==> src/rtl/aha_sif_to_sram_pkg.sv <==
`default_nettype none
// ============================================================================
// Module      : aha_sif_to_sram_pkg
// Description : Shared widths and the byte-address to word-index mapping
//               used by the SIF-to-SRAM adapter.
// Revision    : 1.0 - initial release
// ============================================================================
package aha_sif_to_sram_pkg;

    localparam int SIF_ADDR_W = 32;   // SIF byte address width
    localparam int SIF_DATA_W = 64;   // SIF / SRAM data width
    localparam int SIF_STRB_W = 8;    // one enable per data byte
    localparam int SIF_OFS_W  = 3;    // byte-offset bits inside a 64-bit word

    // Drops the byte offset; callers keep only the low RAM_ADDR_W bits, so
    // higher address bits alias onto the same SRAM words.
    function automatic logic [SIF_ADDR_W-1:0] sif_word_idx(input logic [SIF_ADDR_W-1:0] addr);
        return addr >> SIF_OFS_W;
    endfunction

endpackage
`default_nettype wire

==> src/rtl/aha_sif_if.sv <==
`default_nettype none
// ============================================================================
// Module      : aha_sif_if
// Description : Simple interface (SIF) write and read channels between the
//               AXI-to-SIF bridge (master) and its consumer (slave).
// Revision    : 1.0 - initial release
// ============================================================================
interface aha_sif_if;
    import aha_sif_to_sram_pkg::*;

    logic [SIF_ADDR_W-1:0] SIF_WR_ADDR;
    logic                  SIF_WR_EN;
    logic [SIF_STRB_W-1:0] SIF_WR_STRB;
    logic [SIF_DATA_W-1:0] SIF_WR_DATA;
    logic [SIF_ADDR_W-1:0] SIF_RD_ADDR;
    logic                  SIF_RD_EN;
    logic [SIF_DATA_W-1:0] SIF_RD_DATA;
    logic                  SIF_RD_VALID;

    modport master (
        output SIF_WR_ADDR, SIF_WR_EN, SIF_WR_STRB, SIF_WR_DATA,
        output SIF_RD_ADDR, SIF_RD_EN,
        input  SIF_RD_DATA, SIF_RD_VALID
    );

    modport slave (
        input  SIF_WR_ADDR, SIF_WR_EN, SIF_WR_STRB, SIF_WR_DATA,
        input  SIF_RD_ADDR, SIF_RD_EN,
        output SIF_RD_DATA, SIF_RD_VALID
    );

endinterface
`default_nettype wire

==> src/rtl/aha_sif_rd_fifo.sv <==
`default_nettype none
// ============================================================================
// Module      : aha_sif_rd_fifo
// Description : Small synchronous FIFO with a combinational head. A push
//               while full is accepted only when a pop happens in the same
//               cycle.
// Revision    : 1.0 - initial release
// ============================================================================
module aha_sif_rd_fifo #(
    parameter int DEPTH = 4,   // power of two, >= 2
    parameter int WIDTH = 12
) (
    input  wire logic             clk_i,
    input  wire logic             rst_ni,
    input  wire logic             push_i,
    input  wire logic             pop_i,
    input  wire logic [WIDTH-1:0] din_i,
    output logic      [WIDTH-1:0] head_o,
    output logic                  full_o,
    output logic                  empty_o
);

    localparam int PTR_W = $clog2(DEPTH);

    // Pointers carry one wrap bit to tell full from empty.
    logic [PTR_W:0]     wr_ptr_q;
    logic [PTR_W:0]     rd_ptr_q;
    logic [WIDTH-1:0]   mem_q [DEPTH];
    logic               w_do_push;
    logic               w_do_pop;

    assign empty_o   = (wr_ptr_q == rd_ptr_q);
    assign full_o    = (wr_ptr_q[PTR_W] != rd_ptr_q[PTR_W]) &&
                       (wr_ptr_q[PTR_W-1:0] == rd_ptr_q[PTR_W-1:0]);
    assign w_do_pop  = pop_i && !empty_o;
    assign w_do_push = push_i && (!full_o || w_do_pop);
    assign head_o    = mem_q[rd_ptr_q[PTR_W-1:0]];

    // Pointer update; reset discards all queued entries.
    always_ff @(posedge clk_i or negedge rst_ni) begin
        if (!rst_ni) begin
            wr_ptr_q <= '0;
            rd_ptr_q <= '0;
        end else begin
            if (w_do_push) wr_ptr_q <= wr_ptr_q + {{PTR_W{1'b0}}, 1'b1};
            if (w_do_pop)  rd_ptr_q <= rd_ptr_q + {{PTR_W{1'b0}}, 1'b1};
        end
    end

    // Storage write; contents need no reset because the pointers gate them.
    always_ff @(posedge clk_i) begin
        if (w_do_push) mem_q[wr_ptr_q[PTR_W-1:0]] <= din_i;
    end

endmodule
`default_nettype wire

==> src/rtl/aha_sif_to_sram.sv <==
`default_nettype none
// ============================================================================
// Module      : aha_sif_to_sram
// Description : Maps the SIF write/read channels onto one single-port,
//               byte-enabled 64-bit SRAM. Writes win the port; reads queue
//               in a FIFO and return in order with SIF_RD_VALID.
// Revision    : 1.0 - initial release
// ============================================================================
module aha_sif_to_sram
    import aha_sif_to_sram_pkg::*;
#(
    parameter int RAM_ADDR_W    = 12,
    parameter int RAM_RD_LAT    = 1,   // 1..3
    parameter int RD_FIFO_DEPTH = 4
) (
    input  wire logic                  ACLK,
    input  wire logic                  ARESETn,
    aha_sif_if.slave                   sif,
    output logic                       RAM_CE,
    output logic                       RAM_WE,
    output logic [SIF_STRB_W-1:0]      RAM_BE,
    output logic [RAM_ADDR_W-1:0]      RAM_ADDR,
    output logic [SIF_DATA_W-1:0]      RAM_WDATA,
    input  wire logic [SIF_DATA_W-1:0] RAM_RDATA,
    output logic                       RD_OVERFLOW
);

    logic                  wr_pend_q;
    logic [RAM_ADDR_W-1:0] wr_addr_q;
    logic [SIF_STRB_W-1:0] wr_strb_q;
    logic [SIF_DATA_W-1:0] wr_data_q;

    logic [RAM_RD_LAT-1:0] rd_vld_q;
    logic                  rd_valid_q;
    logic [SIF_DATA_W-1:0] rd_data_q;
    logic                  rd_ovf_q;
    logic                  rd_ovf_d;

    logic [SIF_ADDR_W-1:0] w_wr_word;
    logic [SIF_ADDR_W-1:0] w_rd_word;
    logic [RAM_ADDR_W-1:0] w_fifo_head;
    logic                  w_fifo_full;
    logic                  w_fifo_empty;
    logic                  w_rd_issue;
    logic                  w_unused;

    assign w_wr_word = sif_word_idx(sif.SIF_WR_ADDR);
    assign w_rd_word = sif_word_idx(sif.SIF_RD_ADDR);
    assign w_unused  = ^{w_wr_word[SIF_ADDR_W-1:RAM_ADDR_W], w_rd_word[SIF_ADDR_W-1:RAM_ADDR_W]};

    // A registered write always owns the port; the read head waits behind it.
    assign w_rd_issue = !wr_pend_q && !w_fifo_empty;

    aha_sif_rd_fifo #(
        .DEPTH (RD_FIFO_DEPTH),
        .WIDTH (RAM_ADDR_W)
    ) u_rd_fifo (
        .clk_i   (ACLK),
        .rst_ni  (ARESETn),
        .push_i  (sif.SIF_RD_EN),
        .pop_i   (w_rd_issue),
        .din_i   (w_rd_word[RAM_ADDR_W-1:0]),
        .head_o  (w_fifo_head),
        .full_o  (w_fifo_full),
        .empty_o (w_fifo_empty)
    );

    // Register the incoming write so it issues one cycle later.
    always_ff @(posedge ACLK or negedge ARESETn) begin
        if (!ARESETn) begin
            wr_pend_q <= 1'b0;
            wr_addr_q <= '0;
            wr_strb_q <= '0;
            wr_data_q <= '0;
        end else begin
            wr_pend_q <= sif.SIF_WR_EN;
            if (sif.SIF_WR_EN) begin
                wr_addr_q <= w_wr_word[RAM_ADDR_W-1:0];
                wr_strb_q <= sif.SIF_WR_STRB;
                wr_data_q <= sif.SIF_WR_DATA;
            end
        end
    end

    // Drive the SRAM port: pending write, else FIFO head read, else idle.
    always_comb begin
        RAM_CE    = 1'b0;
        RAM_WE    = 1'b0;
        RAM_BE    = '0;
        RAM_ADDR  = '0;
        RAM_WDATA = '0;
        if (wr_pend_q) begin
            RAM_CE    = 1'b1;
            RAM_WE    = 1'b1;
            RAM_BE    = wr_strb_q;
            RAM_ADDR  = wr_addr_q;
            RAM_WDATA = wr_data_q;
        end else if (!w_fifo_empty) begin
            RAM_CE    = 1'b1;
            RAM_ADDR  = w_fifo_head;
        end
    end

    // A request dropped on a full FIFO with no simultaneous pop is sticky.
    assign rd_ovf_d = rd_ovf_q || (sif.SIF_RD_EN && w_fifo_full && !w_rd_issue);

    // Track issued reads through the SRAM latency and capture returning data.
    always_ff @(posedge ACLK or negedge ARESETn) begin
        if (!ARESETn) begin
            rd_vld_q   <= '0;
            rd_valid_q <= 1'b0;
            rd_data_q  <= '0;
            rd_ovf_q   <= 1'b0;
        end else begin
            rd_vld_q[0] <= w_rd_issue;
            for (int i = 1; i < RAM_RD_LAT; i++) begin
                rd_vld_q[i] <= rd_vld_q[i-1];
            end
            rd_valid_q <= rd_vld_q[RAM_RD_LAT-1];
            if (rd_vld_q[RAM_RD_LAT-1]) rd_data_q <= RAM_RDATA;
            rd_ovf_q <= rd_ovf_d;
        end
    end

    assign sif.SIF_RD_VALID = rd_valid_q;
    assign sif.SIF_RD_DATA  = rd_data_q;
    assign RD_OVERFLOW      = rd_ovf_q;

endmodule
`default_nettype wire

==> src/flat_wrapper.sv <==
// flat-port wrapper written by rule: the top's interface ports become plain ports
module aha_sif_to_sram_flat import aha_sif_to_sram_pkg::*;
#(
    parameter int RAM_ADDR_W    = 12,
    parameter int RAM_RD_LAT    = 1,          
    parameter int RD_FIFO_DEPTH = 4
)
  (ACLK, ARESETn, RAM_CE, RAM_WE, RAM_BE, RAM_ADDR, RAM_WDATA, RAM_RDATA, RD_OVERFLOW, sif_SIF_WR_ADDR, sif_SIF_WR_EN, sif_SIF_WR_STRB, sif_SIF_WR_DATA, sif_SIF_RD_ADDR, sif_SIF_RD_EN, sif_SIF_RD_DATA, sif_SIF_RD_VALID);
  aha_sif_if sif_i ();
  input  wire logic ACLK;
  input  wire logic ARESETn;
  output logic RAM_CE;
  output logic RAM_WE;
  output logic [SIF_STRB_W-1:0] RAM_BE;
  output logic [RAM_ADDR_W-1:0] RAM_ADDR;
  output logic [SIF_DATA_W-1:0] RAM_WDATA;
  input  wire logic [SIF_DATA_W-1:0] RAM_RDATA;
  output logic RD_OVERFLOW;
  input wire logic [$bits(sif_i.SIF_WR_ADDR)-1:0] sif_SIF_WR_ADDR;
  input wire logic [$bits(sif_i.SIF_WR_EN)-1:0] sif_SIF_WR_EN;
  input wire logic [$bits(sif_i.SIF_WR_STRB)-1:0] sif_SIF_WR_STRB;
  input wire logic [$bits(sif_i.SIF_WR_DATA)-1:0] sif_SIF_WR_DATA;
  input wire logic [$bits(sif_i.SIF_RD_ADDR)-1:0] sif_SIF_RD_ADDR;
  input wire logic [$bits(sif_i.SIF_RD_EN)-1:0] sif_SIF_RD_EN;
  output wire logic [$bits(sif_i.SIF_RD_DATA)-1:0] sif_SIF_RD_DATA;
  output wire logic [$bits(sif_i.SIF_RD_VALID)-1:0] sif_SIF_RD_VALID;
  assign sif_i.SIF_WR_ADDR = sif_SIF_WR_ADDR;
  assign sif_i.SIF_WR_EN = sif_SIF_WR_EN;
  assign sif_i.SIF_WR_STRB = sif_SIF_WR_STRB;
  assign sif_i.SIF_WR_DATA = sif_SIF_WR_DATA;
  assign sif_i.SIF_RD_ADDR = sif_SIF_RD_ADDR;
  assign sif_i.SIF_RD_EN = sif_SIF_RD_EN;
  assign sif_SIF_RD_DATA = sif_i.SIF_RD_DATA;
  assign sif_SIF_RD_VALID = sif_i.SIF_RD_VALID;
  aha_sif_to_sram #(.RAM_ADDR_W(RAM_ADDR_W), .RAM_RD_LAT(RAM_RD_LAT), .RD_FIFO_DEPTH(RD_FIFO_DEPTH)) u_core (.ACLK(ACLK), .ARESETn(ARESETn), .sif(sif_i), .RAM_CE(RAM_CE), .RAM_WE(RAM_WE), .RAM_BE(RAM_BE), .RAM_ADDR(RAM_ADDR), .RAM_WDATA(RAM_WDATA), .RAM_RDATA(RAM_RDATA), .RD_OVERFLOW(RD_OVERFLOW));
endmodule
==> config.mk <==
export PLATFORM = ihp-sg13g2
export DESIGN_NAME = aha_sif_to_sram_flat
export DESIGN_NICKNAME = d
export VERILOG_FILES = /design/src/rtl/aha_sif_to_sram_pkg.sv /design/src/rtl/aha_sif_if.sv /design/src/rtl/aha_sif_rd_fifo.sv /design/src/rtl/aha_sif_to_sram.sv /design/src/flat_wrapper.sv
export SDC_FILE = /design/constraint.sdc
export NUM_CORES = 1
export LEC_CHECK = 0
export BUFFER_PORTS_ARGS = -buffer_cell sg13g2_buf_4
export CORE_MARGIN = 22
export CORE_UTILIZATION = 42
export DETAILED_ROUTE_END_ITERATION = 12
export GPL_ROUTABILITY_DRIVEN = 0
export GPL_TIMING_DRIVEN = 1
export PLACE_DENSITY = 0.73
export SLEW_MARGIN = 10
export SYNTH_ARGS = -nofsm -noshare
export SYNTH_HDL_FRONTEND = slang
export SYNTH_HIERARCHICAL = 1
export SYNTH_SLANG_ARGS = --single-unit
==> constraint.sdc <==
create_clock -name ACLK -period 1.45 [get_ports ACLK]
set_clock_uncertainty 0.05 [all_clocks]
set_input_delay 0.145 -clock ACLK [delete_from_list [all_inputs] [get_ports ACLK]]
set_output_delay 0.145 -clock ACLK [all_outputs]
set_load 0.01 [all_outputs]
# Word level (Yosys, flattened, before mapping)
# Memories as Yosys holds them, arrays and structs flattened.
# Index checks and enable logic that the tools add are counted.
[op_classes]
add_sub_neg = 2
n_eq_ne = 3
muxes = 9
n_reduce_logical = 12
[ops]
columns = ["op", "n"]
rows = [
  ["64-bit two-way mux", 1],
  ["12-bit two-way mux", 2],
  ["8-bit two-way mux", 1],
  ["3-bit by 1-bit adder with 3-bit output (second input constant)", 2],
  ["1-bit logical AND", 6],
  ["1-bit two-way mux", 5],
  ["1-bit zero test", 4],
  ["3-bit equality test", 1],
  ["2-bit equality test", 1],
  ["1-bit logical OR", 2],
  ["1-bit != test", 1],
]
[totals]
register_bits = 158
mem_bits_rw = 48
in_bits = 204
out_inout_bits = 152
elab_cells = 37
mem_count = 1
[memory_table]
columns = ["name", "depth", "width", "rd", "rd_ports_with_merged_regs", "wr", "line_no", "text"]
rows = [
  ["u_core.u_rd_fifo.mem_q", 4, 12, 1, 0, 1, "aha_sif_rd_fifo.sv:28", "logic [WIDTH-1:0] mem_q [DEPTH];"],
]

# Longest topological paths before layout
# Gate-level depths: netlist of run 1.
[logic_depth]
depth_word = 8
mapped_depth = 12

# Cells and area by module
# The synthesis of run 1 kept the hierarchy.
[by_module_without_submodules]
columns = ["module", "instances", "cells_each", "area_each_um2"]
rows = [
  ["aha_sif_to_sram", 1, 429, 11614.0],
  ["aha_sif_rd_fifo", 1, 151, 4477.9],
]

# Worst setup path before layout of run 1
# Ideal clock, no wire load.
[synth_timing]
path_type = "flip-flop to flip-flop"
start = "register u_core.u_rd_fifo.rd_ptr_q[0]"
end = "memory u_core.u_rd_fifo.mem_q[0][10]"
setup_ns = 0.122
arrival_time_ns = 1.390
slack_ns = -0.112
path_stages_with_launch = 13
n_path_buf = 4
synth_period_minus_slack_ns = 1.562
cell_sequence = "dfrbpq_1 > buf_16 > xnor2_1 > nand3b_1 > inv_1 > nor2_2 > buf_8 > inv_1 > and4_1 > buf_4 > nor4_2 > buf_8 > mux2_1"
[synth_via]
elab_chain_cells = 8
word_cells_on_any_way = 11
[synth_rtl]
columns = ["item", "line_no", "text"]
rows = [
  ["from (decl)", "aha_sif_rd_fifo.sv:27", "logic [PTR_W:0] rd_ptr_q;"],
  ["from (signal assigned)", "aha_sif_rd_fifo.sv:46", "if (w_do_pop) rd_ptr_q <= rd_ptr_q + {{PTR_W{1'b0}}, 1'b1};"],
  ["3-bit equality test", "aha_sif_rd_fifo.sv:32", "assign empty_o = (wr_ptr_q == rd_ptr_q);"],
  ["net u_core.w_fifo_empty", "aha_sif_to_sram.sv:43", "logic w_fifo_empty;"],
  ["1-bit zero test", "aha_sif_to_sram.sv:52", "assign w_rd_issue = !wr_pend_q && !w_fifo_empty;"],
  ["1-bit logical AND", "aha_sif_to_sram.sv:52", ""],
  ["net u_core.w_rd_issue", "aha_sif_to_sram.sv:44", "logic w_rd_issue;"],
  ["1-bit logical AND", "aha_sif_rd_fifo.sv:35", "assign w_do_pop = pop_i && !empty_o;"],
  ["1-bit logical OR", "aha_sif_rd_fifo.sv:36", "assign w_do_push = push_i && (!full_o || w_do_pop);"],
  ["1-bit logical AND", "aha_sif_rd_fifo.sv:36", ""],
  ["1-bit two-way mux", "aha_sif_rd_fifo.sv:52", "if (w_do_push) mem_q[wr_ptr_q[PTR_W-1:0]] <= din_i;"],
  ["1-bit two-way mux (implied by the code)", "aha_sif_rd_fifo.sv:52", ""],
  ["to (decl)", "aha_sif_rd_fifo.sv:28", ""],
]
# The timed path passes the listed nets, and every way through them passes these cells.

# Worst setup path after layout of run 1
[layout_timing]
start = "register u_core.u_rd_fifo.rd_ptr_q[2]"
end = "memory u_core.u_rd_fifo.mem_q[3][1]"
[layout_via]
elab_chain_cells = 8
word_cells_on_any_way = 11
[layout_rtl]
columns = ["item", "line_no"]
rows = [
  ["3-bit equality test (*)", "aha_sif_rd_fifo.sv:32"],
  ["net u_core.w_fifo_empty", "aha_sif_to_sram.sv:43"],
  ["1-bit zero test (*)", "aha_sif_rd_fifo.sv:35, aha_sif_to_sram.sv:52"],
  ["1-bit logical AND", "aha_sif_to_sram.sv:52"],
  ["1-bit logical AND (*)", "aha_sif_rd_fifo.sv:35"],
  ["1-bit logical OR (*)", "aha_sif_rd_fifo.sv:36"],
  ["1-bit logical AND (*)", "aha_sif_rd_fifo.sv:36"],
  ["1-bit two-way mux (*)", "aha_sif_rd_fifo.sv:52"],
  ["1-bit two-way mux (implied by the code) (*)", "aha_sif_rd_fifo.sv:52"],
]
# Mark *: on every way through the listed nets, which the timed path passes. The rest lies on a longest branch.

==> results.toml, run 1 <==
[synthesis]
synth-seq-cells = 206
syn_avg_cell_area_um2 = 27.74
synth-xor-area-share_pct = 0.7216
yosys-mux-area-fraction_pct = 24.94
yosys_warnings = 5
ys_types = 27
synthFlopType = "dfrbpq_1"
netlist_area_um2 = 16090
syn_inst = 580
yosys.area_share.simple_pct = 5.942
synth_compound_area_share_pct = 1.060
synth.yosys.seq_area_share_pct = 62.71
synth_comb_area_leader = "multiplexers"

[floorplanning]
tap_cells = 0
die_area_um2 = 57480
fp.dieH_um = 239.7
core_area_um2 = 37660
pin_count = 356
initial_core_util_pct = 42.73
fp.dieW_um = 239.7
num_rows = 51

[cells_and_area]
area.growth.synth_to_final_pct = 57.71
drive_gt1_share_pct = 33.00
diodes = 0
finalNetCount = 1415

[sta]
fin_ws_ns = -0.02183
grt_setup_unrepaired = "true"
relSlewSlack_pct = 90.46
worstMarginPinSlew_ns = 0.2392
period_needed_ns = 1.472
setup_viol = 21
drv_fanout = 0
fin_crit_sh_pct = 101.5
fin_setup_tns_ns = -0.1870
maxSlewViolCount = 0
finalHoldViolations = 0
timing.fmax_mhz = 679.4

[worst_setup_path]
slowest_delay_ns = 0.19
worstPathCellList = "xor2_1, nand3b_1, inv_1, nor2_2, inv_2, and4_2, buf_8, nor3_2, buf_2, mux2_1"
worst_path_max_delay_cell = "dfrbpq_2"
crit_arrival_ns = 1.60
crit_buf_inv = 4
worst-endpoint-required_ns = 1.58
worstSetupPathType = "reg2reg"
cp-start-kind = "flop"
critPathTopFamily = "simple AND/OR/NAND/NOR gates"
end_kind = "flop"
path_max_fanout = 4

[flow_run]
maxCapViolations = 0

[routing]
dr_total_vias = 6629
drtAntennaViolNets = 0
post_drt_wl_per_cell_um = 34.78
drc_errors = 0
wl_mm = 42.16
vias_per_cell = 5.469
drtIter0Drc = 252
first_pass_iters = 4

[power_and_ir_drop]
total_power_mw = 21.68
p_per_area_nw_per_um2 = 854.3
power.leakage_nw = 1066
ir_drop_mv = 13.23

[clocking]
cts.sinks = 206
cts-root-buf = "buf_8"
cts_max_path_buffers = 3
path_clk_slew_ns = 0.03
htree_levels = 2
cts_tree = "built"
clk_latency_ns = 0.29
cts_buffers = 31

[worst_hold_path]
hold_path.class = "in2reg"

[global_route]
grt_usage_pct = 9.584
grt_max_degree = 9
first_global_vias = 7455
grt_antenna_before_repair = 0
grt_pass1_wl_mm = 61.87
grt_remaining_overflow = 0

[place]
hpwl_mm = 30.07
port_buffers = 315

[outcome]
violations = "negative setup slack"
status = "complete, but fails checks"
## sequential cells by signal, indices dropped and copies added, names as in the netlist, 3 cells and up
register,flops
u_core/wr_addr_q,12
u_core/u_rd_fifo/rd_ptr_q,3
u_core/sif.SIF_RD_DATA,64
u_core/u_rd_fifo/wr_ptr_q,3
u_core/u_rd_fifo/mem_q,48
u_core/wr_strb_q,8
u_core/wr_data_q,64
## final cells by class
| type | count | area (um^2) |
|---|---|---|
| clock inverter | 1 | 7.258 |
| multi-input combinational | 331 | 5258 |
| sequential | 206 | 10100 |
| timing repair buffer | 588 | 8245 |
| fill | 1539 | 12280 |
| tie | 48 | 348.4 |
| clock buffer | 33 | 1388 |
| inverter | 5 | 29.03 |
## timing repair
item / CTS / global route
resized for setup: 22 / 20
hold endpoints to repair: 189 / 1
setup endpoints to repair: 72 / 71
hold buffers: 157 / 1
pin swaps: 8 / 16
setup buffers: 20 / 4
## cells by family (layout without fill, tap and decap cells)
family          count (synthesis)  count (layout)
compound gates                 14              14
xor+xnor                        8               8
simple gates                  101             101
other cells                     1              48
buf+inv                        42             627
mux                           208             208
flops                         206             206
## cells in the final DEF, fill, tap and decap left out, types with 14 or more instances in the layout
| cell type | n |
|---|---|
| and2_1 | 84 |
| buf_16 | 29 |
| tiehi | 48 |
| buf_8 | 14 |
| buf_4 | 319 |
| dfrbpq_1 | 200 |
| dlygate4sd3_1 | 158 |
| buf_1 | 77 |
| buf_2 | 24 |
| mux2_1 | 196 |
## per-stage QoR
stage / std cells / area (um^2) / hold slack, ns / worst slack (ns) / utilization (%)
6_report: 1212 / 25380 / 0.01726 / -0.02183 / 67.38
5_1_grt: 1212 / 25380 / 0.003910 / -0.09317 / 67.38
4_1_cts: 1212 / 25240 / 0.001990 / -0.003616 / 67.03
3_5_place_dp: 1001 / 21060 / 0.2282 / -0.04876 / 55.93
3_3_place_gp: 1001 / 21060 / 0.2243 / -0.002959 / 55.93
2_1_floorplan: 627 / 16430 / 0.1272 / -0.09652 / -
## per-layer routing
metal | track usage [%] | wire [um] | vias up | share of wire [%]
Metal5 | 0 | 0 | - | 0
Metal4 | 0.1288 | 509 | 0 | 1.2
Metal3 | 16.01 | 19640 | 57 | 47
Metal2 | 22.92 | 22010 | 3150 | 52
Metal1 | - | - | 3422 | -
## worst paths after layout
kind	from	end	slack, ns	cells past startpoint
worst max-delay path	u_core/u_rd_fifo/rd_ptr_q[2]	u_core/u_rd_fifo/mem_q[3][1]	-0.02	10
worst max register to register	u_core/u_rd_fifo/rd_ptr_q[2]	u_core/u_rd_fifo/mem_q[3][1]	-0.02	10
max in group asynchronous	ARESETn	u_core/sif.SIF_RD_DATA[42]	0.72	4
min in group asynchronous	ARESETn	u_core/wr_addr_q[8]	0.18	2
worst min-delay path	sif_SIF_WR_DATA[20]	u_core/wr_data_q[20]	0.02	2
worst min register to register	u_core/RD_OVERFLOW	u_core/RD_OVERFLOW	0.24	2
## Yosys cell counts, types with 2 or more instances
cell        n  area share [%]
nand2b_1    2            0.11
buf_1       2           0.090
and2_1     84             4.7
nand2_1     4            0.18
dfrbpq_1  206              63
buf_4       4            0.36
xnor2_1     6            0.54
xor2_1      2            0.18
buf_8      22             3.2
o21ai_1     2            0.11
a21o_1     12            0.95
mux4_1     12             2.8
inv_1       5            0.17
nor3_2      2            0.20
buf_2       8            0.45
mux2_1    196              22
## power by group
part	switching [mW]	internal [mW]
registers	0.729	10.2
logic	2.25	3.85
clock network	1.62	3.04
## worst reg2reg max path: stages, from the launching register on
cell and delay (ns):
dfrbpq_2 0.19, xor2_1 0.13, nand3b_1 0.10, inv_1 0.05
nor2_2 0.09, inv_2 0.05, and4_2 0.13, buf_8 0.09
nor3_2 0.15, buf_2 0.16, mux2_1 0.16
(Power assumes the default switching activity.)
==> inputs of run 2 (changes only) <==
--- a/config.mk
+++ b/config.mk
@@ -6,7 +6,7 @@
 export NUM_CORES = 1
 export LEC_CHECK = 0
 export BUFFER_PORTS_ARGS = -buffer_cell sg13g2_buf_4
-export CORE_MARGIN = 22
+export CORE_MARGIN = 30
 export CORE_UTILIZATION = 42
 export DETAILED_ROUTE_END_ITERATION = 12
 export GPL_ROUTABILITY_DRIVEN = 0
==> results.toml, run 2 (synthesis gave the netlist of run 1 again) <==
[place]
hpwl_mm = 32.26
dpl_worst_slack_ns = 0.001945
port_buffers = 315

[worst_setup_path]
worst_path_max_delay_cell = "dfrbpq_2"
cpMostUsedCell = "buf_8"
cp-start-kind = "flop"
cp_num_cells = 8
critPathTopFamily = "buffers and inverters"
crit_buf_inv = 4
worst-endpoint-required_ns = 1.25
slowest_delay_ns = 0.18
path_max_fanout = 8
end_kind = "output pin"
crit_arrival_ns = 1.27
worstPathCellList = "xnor2_1, nand3b_1, inv_1, nor2_2, buf_8, buf_16, a21o_1, buf_8"
worstSetupPathType = "reg2out"
rr_worst_depth = 10

[sta]
worstMarginPinSlew_ns = 0.2601
setup_viol = 11
maxSlewViolCount = 0
drv_fanout = 0
timing.fmax_mhz = 681.7
period_needed_ns = 1.467
grt_setup_unrepaired = "true"
fin_ws_ns = -0.01702
relSlewSlack_pct = 89.63
fin_setup_tns_ns = -0.07642
finalHoldViolations = 0
fin_crit_sh_pct = 101.2

[clocking]
cts.sinks = 206
cts_buffers = 31
cts-root-buf = "buf_8"
cts_max_path_buffers = 3
clk_latency_ns = 0.30
path_clk_slew_ns = 0.03
cts_tree = "built"
htree_levels = 2

[global_route]
grt_pass1_wl_mm = 64.51
first_global_vias = 7560
grt_max_degree = 9
grt_antenna_before_repair = 0
grt_usage_pct = 8.942
grt_remaining_overflow = 0

[cells_and_area]
finalNetCount = 1421
layout_commonest_cell = "buf_4"
final_cell_mix = "buf_4 (317), dfrbpq_1 (200), mux2_1 (196), dlygate4sd3_1 (162), and2_1 (84)"
nFillCells = 1513
drive_gt1_share_pct = 32.43
area.growth.synth_to_final_pct = 58.44
diodes = 0

[floorplanning]
die_area_um2 = 65400
fp.dieH_um = 255.7
num_rows = 51
fp.dieW_um = 255.7
core_area_um2 = 37660
pin_count = 356
tap_cells = 0
initial_core_util_pct = 42.73

[power_and_ir_drop]
ir_drop_mv = 13.70
p_per_area_nw_per_um2 = 855.5
power.leakage_nw = 1068

[routing]
dr_total_vias = 6721
drc_errors = 0
first_pass_iters = 4
wl_mm = 45.45
drtIter0Drc = 262
drtAntennaViolNets = 0
vias_per_cell = 5.518
post_drt_wl_per_cell_um = 37.31

[outcome]
status = "complete, but fails checks"
violations = "negative setup slack"

[flow_run]
maxCapViolations = 0

[worst_hold_path]
hold_path.class = "in2async"
==> run 2: changes by cell type in the layout (fill, tap and decap cells not counted), sizes merged <==
cell         delta
buf             +2
dlygate4sd3     +4
==> run 2: path summary, 6_finish.rpt <==
path | startpoint | end | slack, ns
setup reg to reg | u_core/u_rd_fifo/wr_ptr_q[2] | u_core/u_rd_fifo/mem_q[3][11] | -0.01
max in group asynchronous | ARESETn | u_core/sif.SIF_RD_DATA[52] | 0.79
hold reg to reg | u_core/u_rd_fifo/rd_ptr_q[2] | u_core/u_rd_fifo/rd_ptr_q[2] | 0.23
hold / removal | ARESETn | u_core/wr_data_q[3] | 0.14
setup / recovery | u_core/u_rd_fifo/rd_ptr_q[1] | RAM_ADDR[3] | -0.02
min in group ACLK | u_core/u_rd_fifo/rd_ptr_q[2] | u_core/u_rd_fifo/rd_ptr_q[2] | 0.23
==> run 2: per-stage QoR <==
| step | total power [mW] | hold WS (ns) | util, % | instance area (um^2) | std cells |
|---|---|---|---|---|---|
| 4_1_cts | 21.50 | 0.1367 | 67.19 | 25300 | 1214 |
| 6_report | 21.81 | 0.1417 | 67.70 | 25500 | 1218 |
| 3_3_place_gp | 16.19 | 0.2226 | 55.93 | 21060 | 1001 |
| 5_1_grt | 22.58 | 0.1391 | 67.70 | 25500 | 1218 |
| 2_1_floorplan | 13.87 | 0.1272 | - | 16430 | 627 |
| 3_5_place_dp | 16.27 | 0.2263 | 55.93 | 21060 | 1001 |
==> run 2: area by class of cell <==
type	instances	area (um^2)	share of cell area, %
Clock inverter	1	7.258	0.02847
Sequential cell	206	10100	39.62
Multi-Input combinational cell	331	5258	20.62
Clock buffer	33	1388	5.444
Tie cell	48	348.4	1.366
Timing Repair Buffer	594	8364	32.81
Inverter	5	27.22	0.1067
==> run 2: report_power, final <==
part / switching (mW) / internal [mW]
Combinational: 2.29 / 3.93
Sequential: 0.738 / 10.2
Clock: 1.61 / 3.04
==> run 2: layer usage <==
metal	share of wire, %	track usage [%]	routed length, um	vias up
Metal1	-	-	-	3433
Metal2	53	21.47	23920	3211
Metal3	46	14.86	21020	77
Metal4	1.1	0.05941	511	0
Metal5	0	0	0	-
==> run 2: what timing repair did <==
| action | in CTS | in global routing |
|---|---|---|
| hold buffers | 162 | 0 |
| pin swaps | 5 | 16 |
| setup endpoints to repair | 39 | 97 |
| endpoints found under the hold margin | 196 | 0 |
| setup buffers | 17 | 6 |
| resized for setup | 21 | 27 |
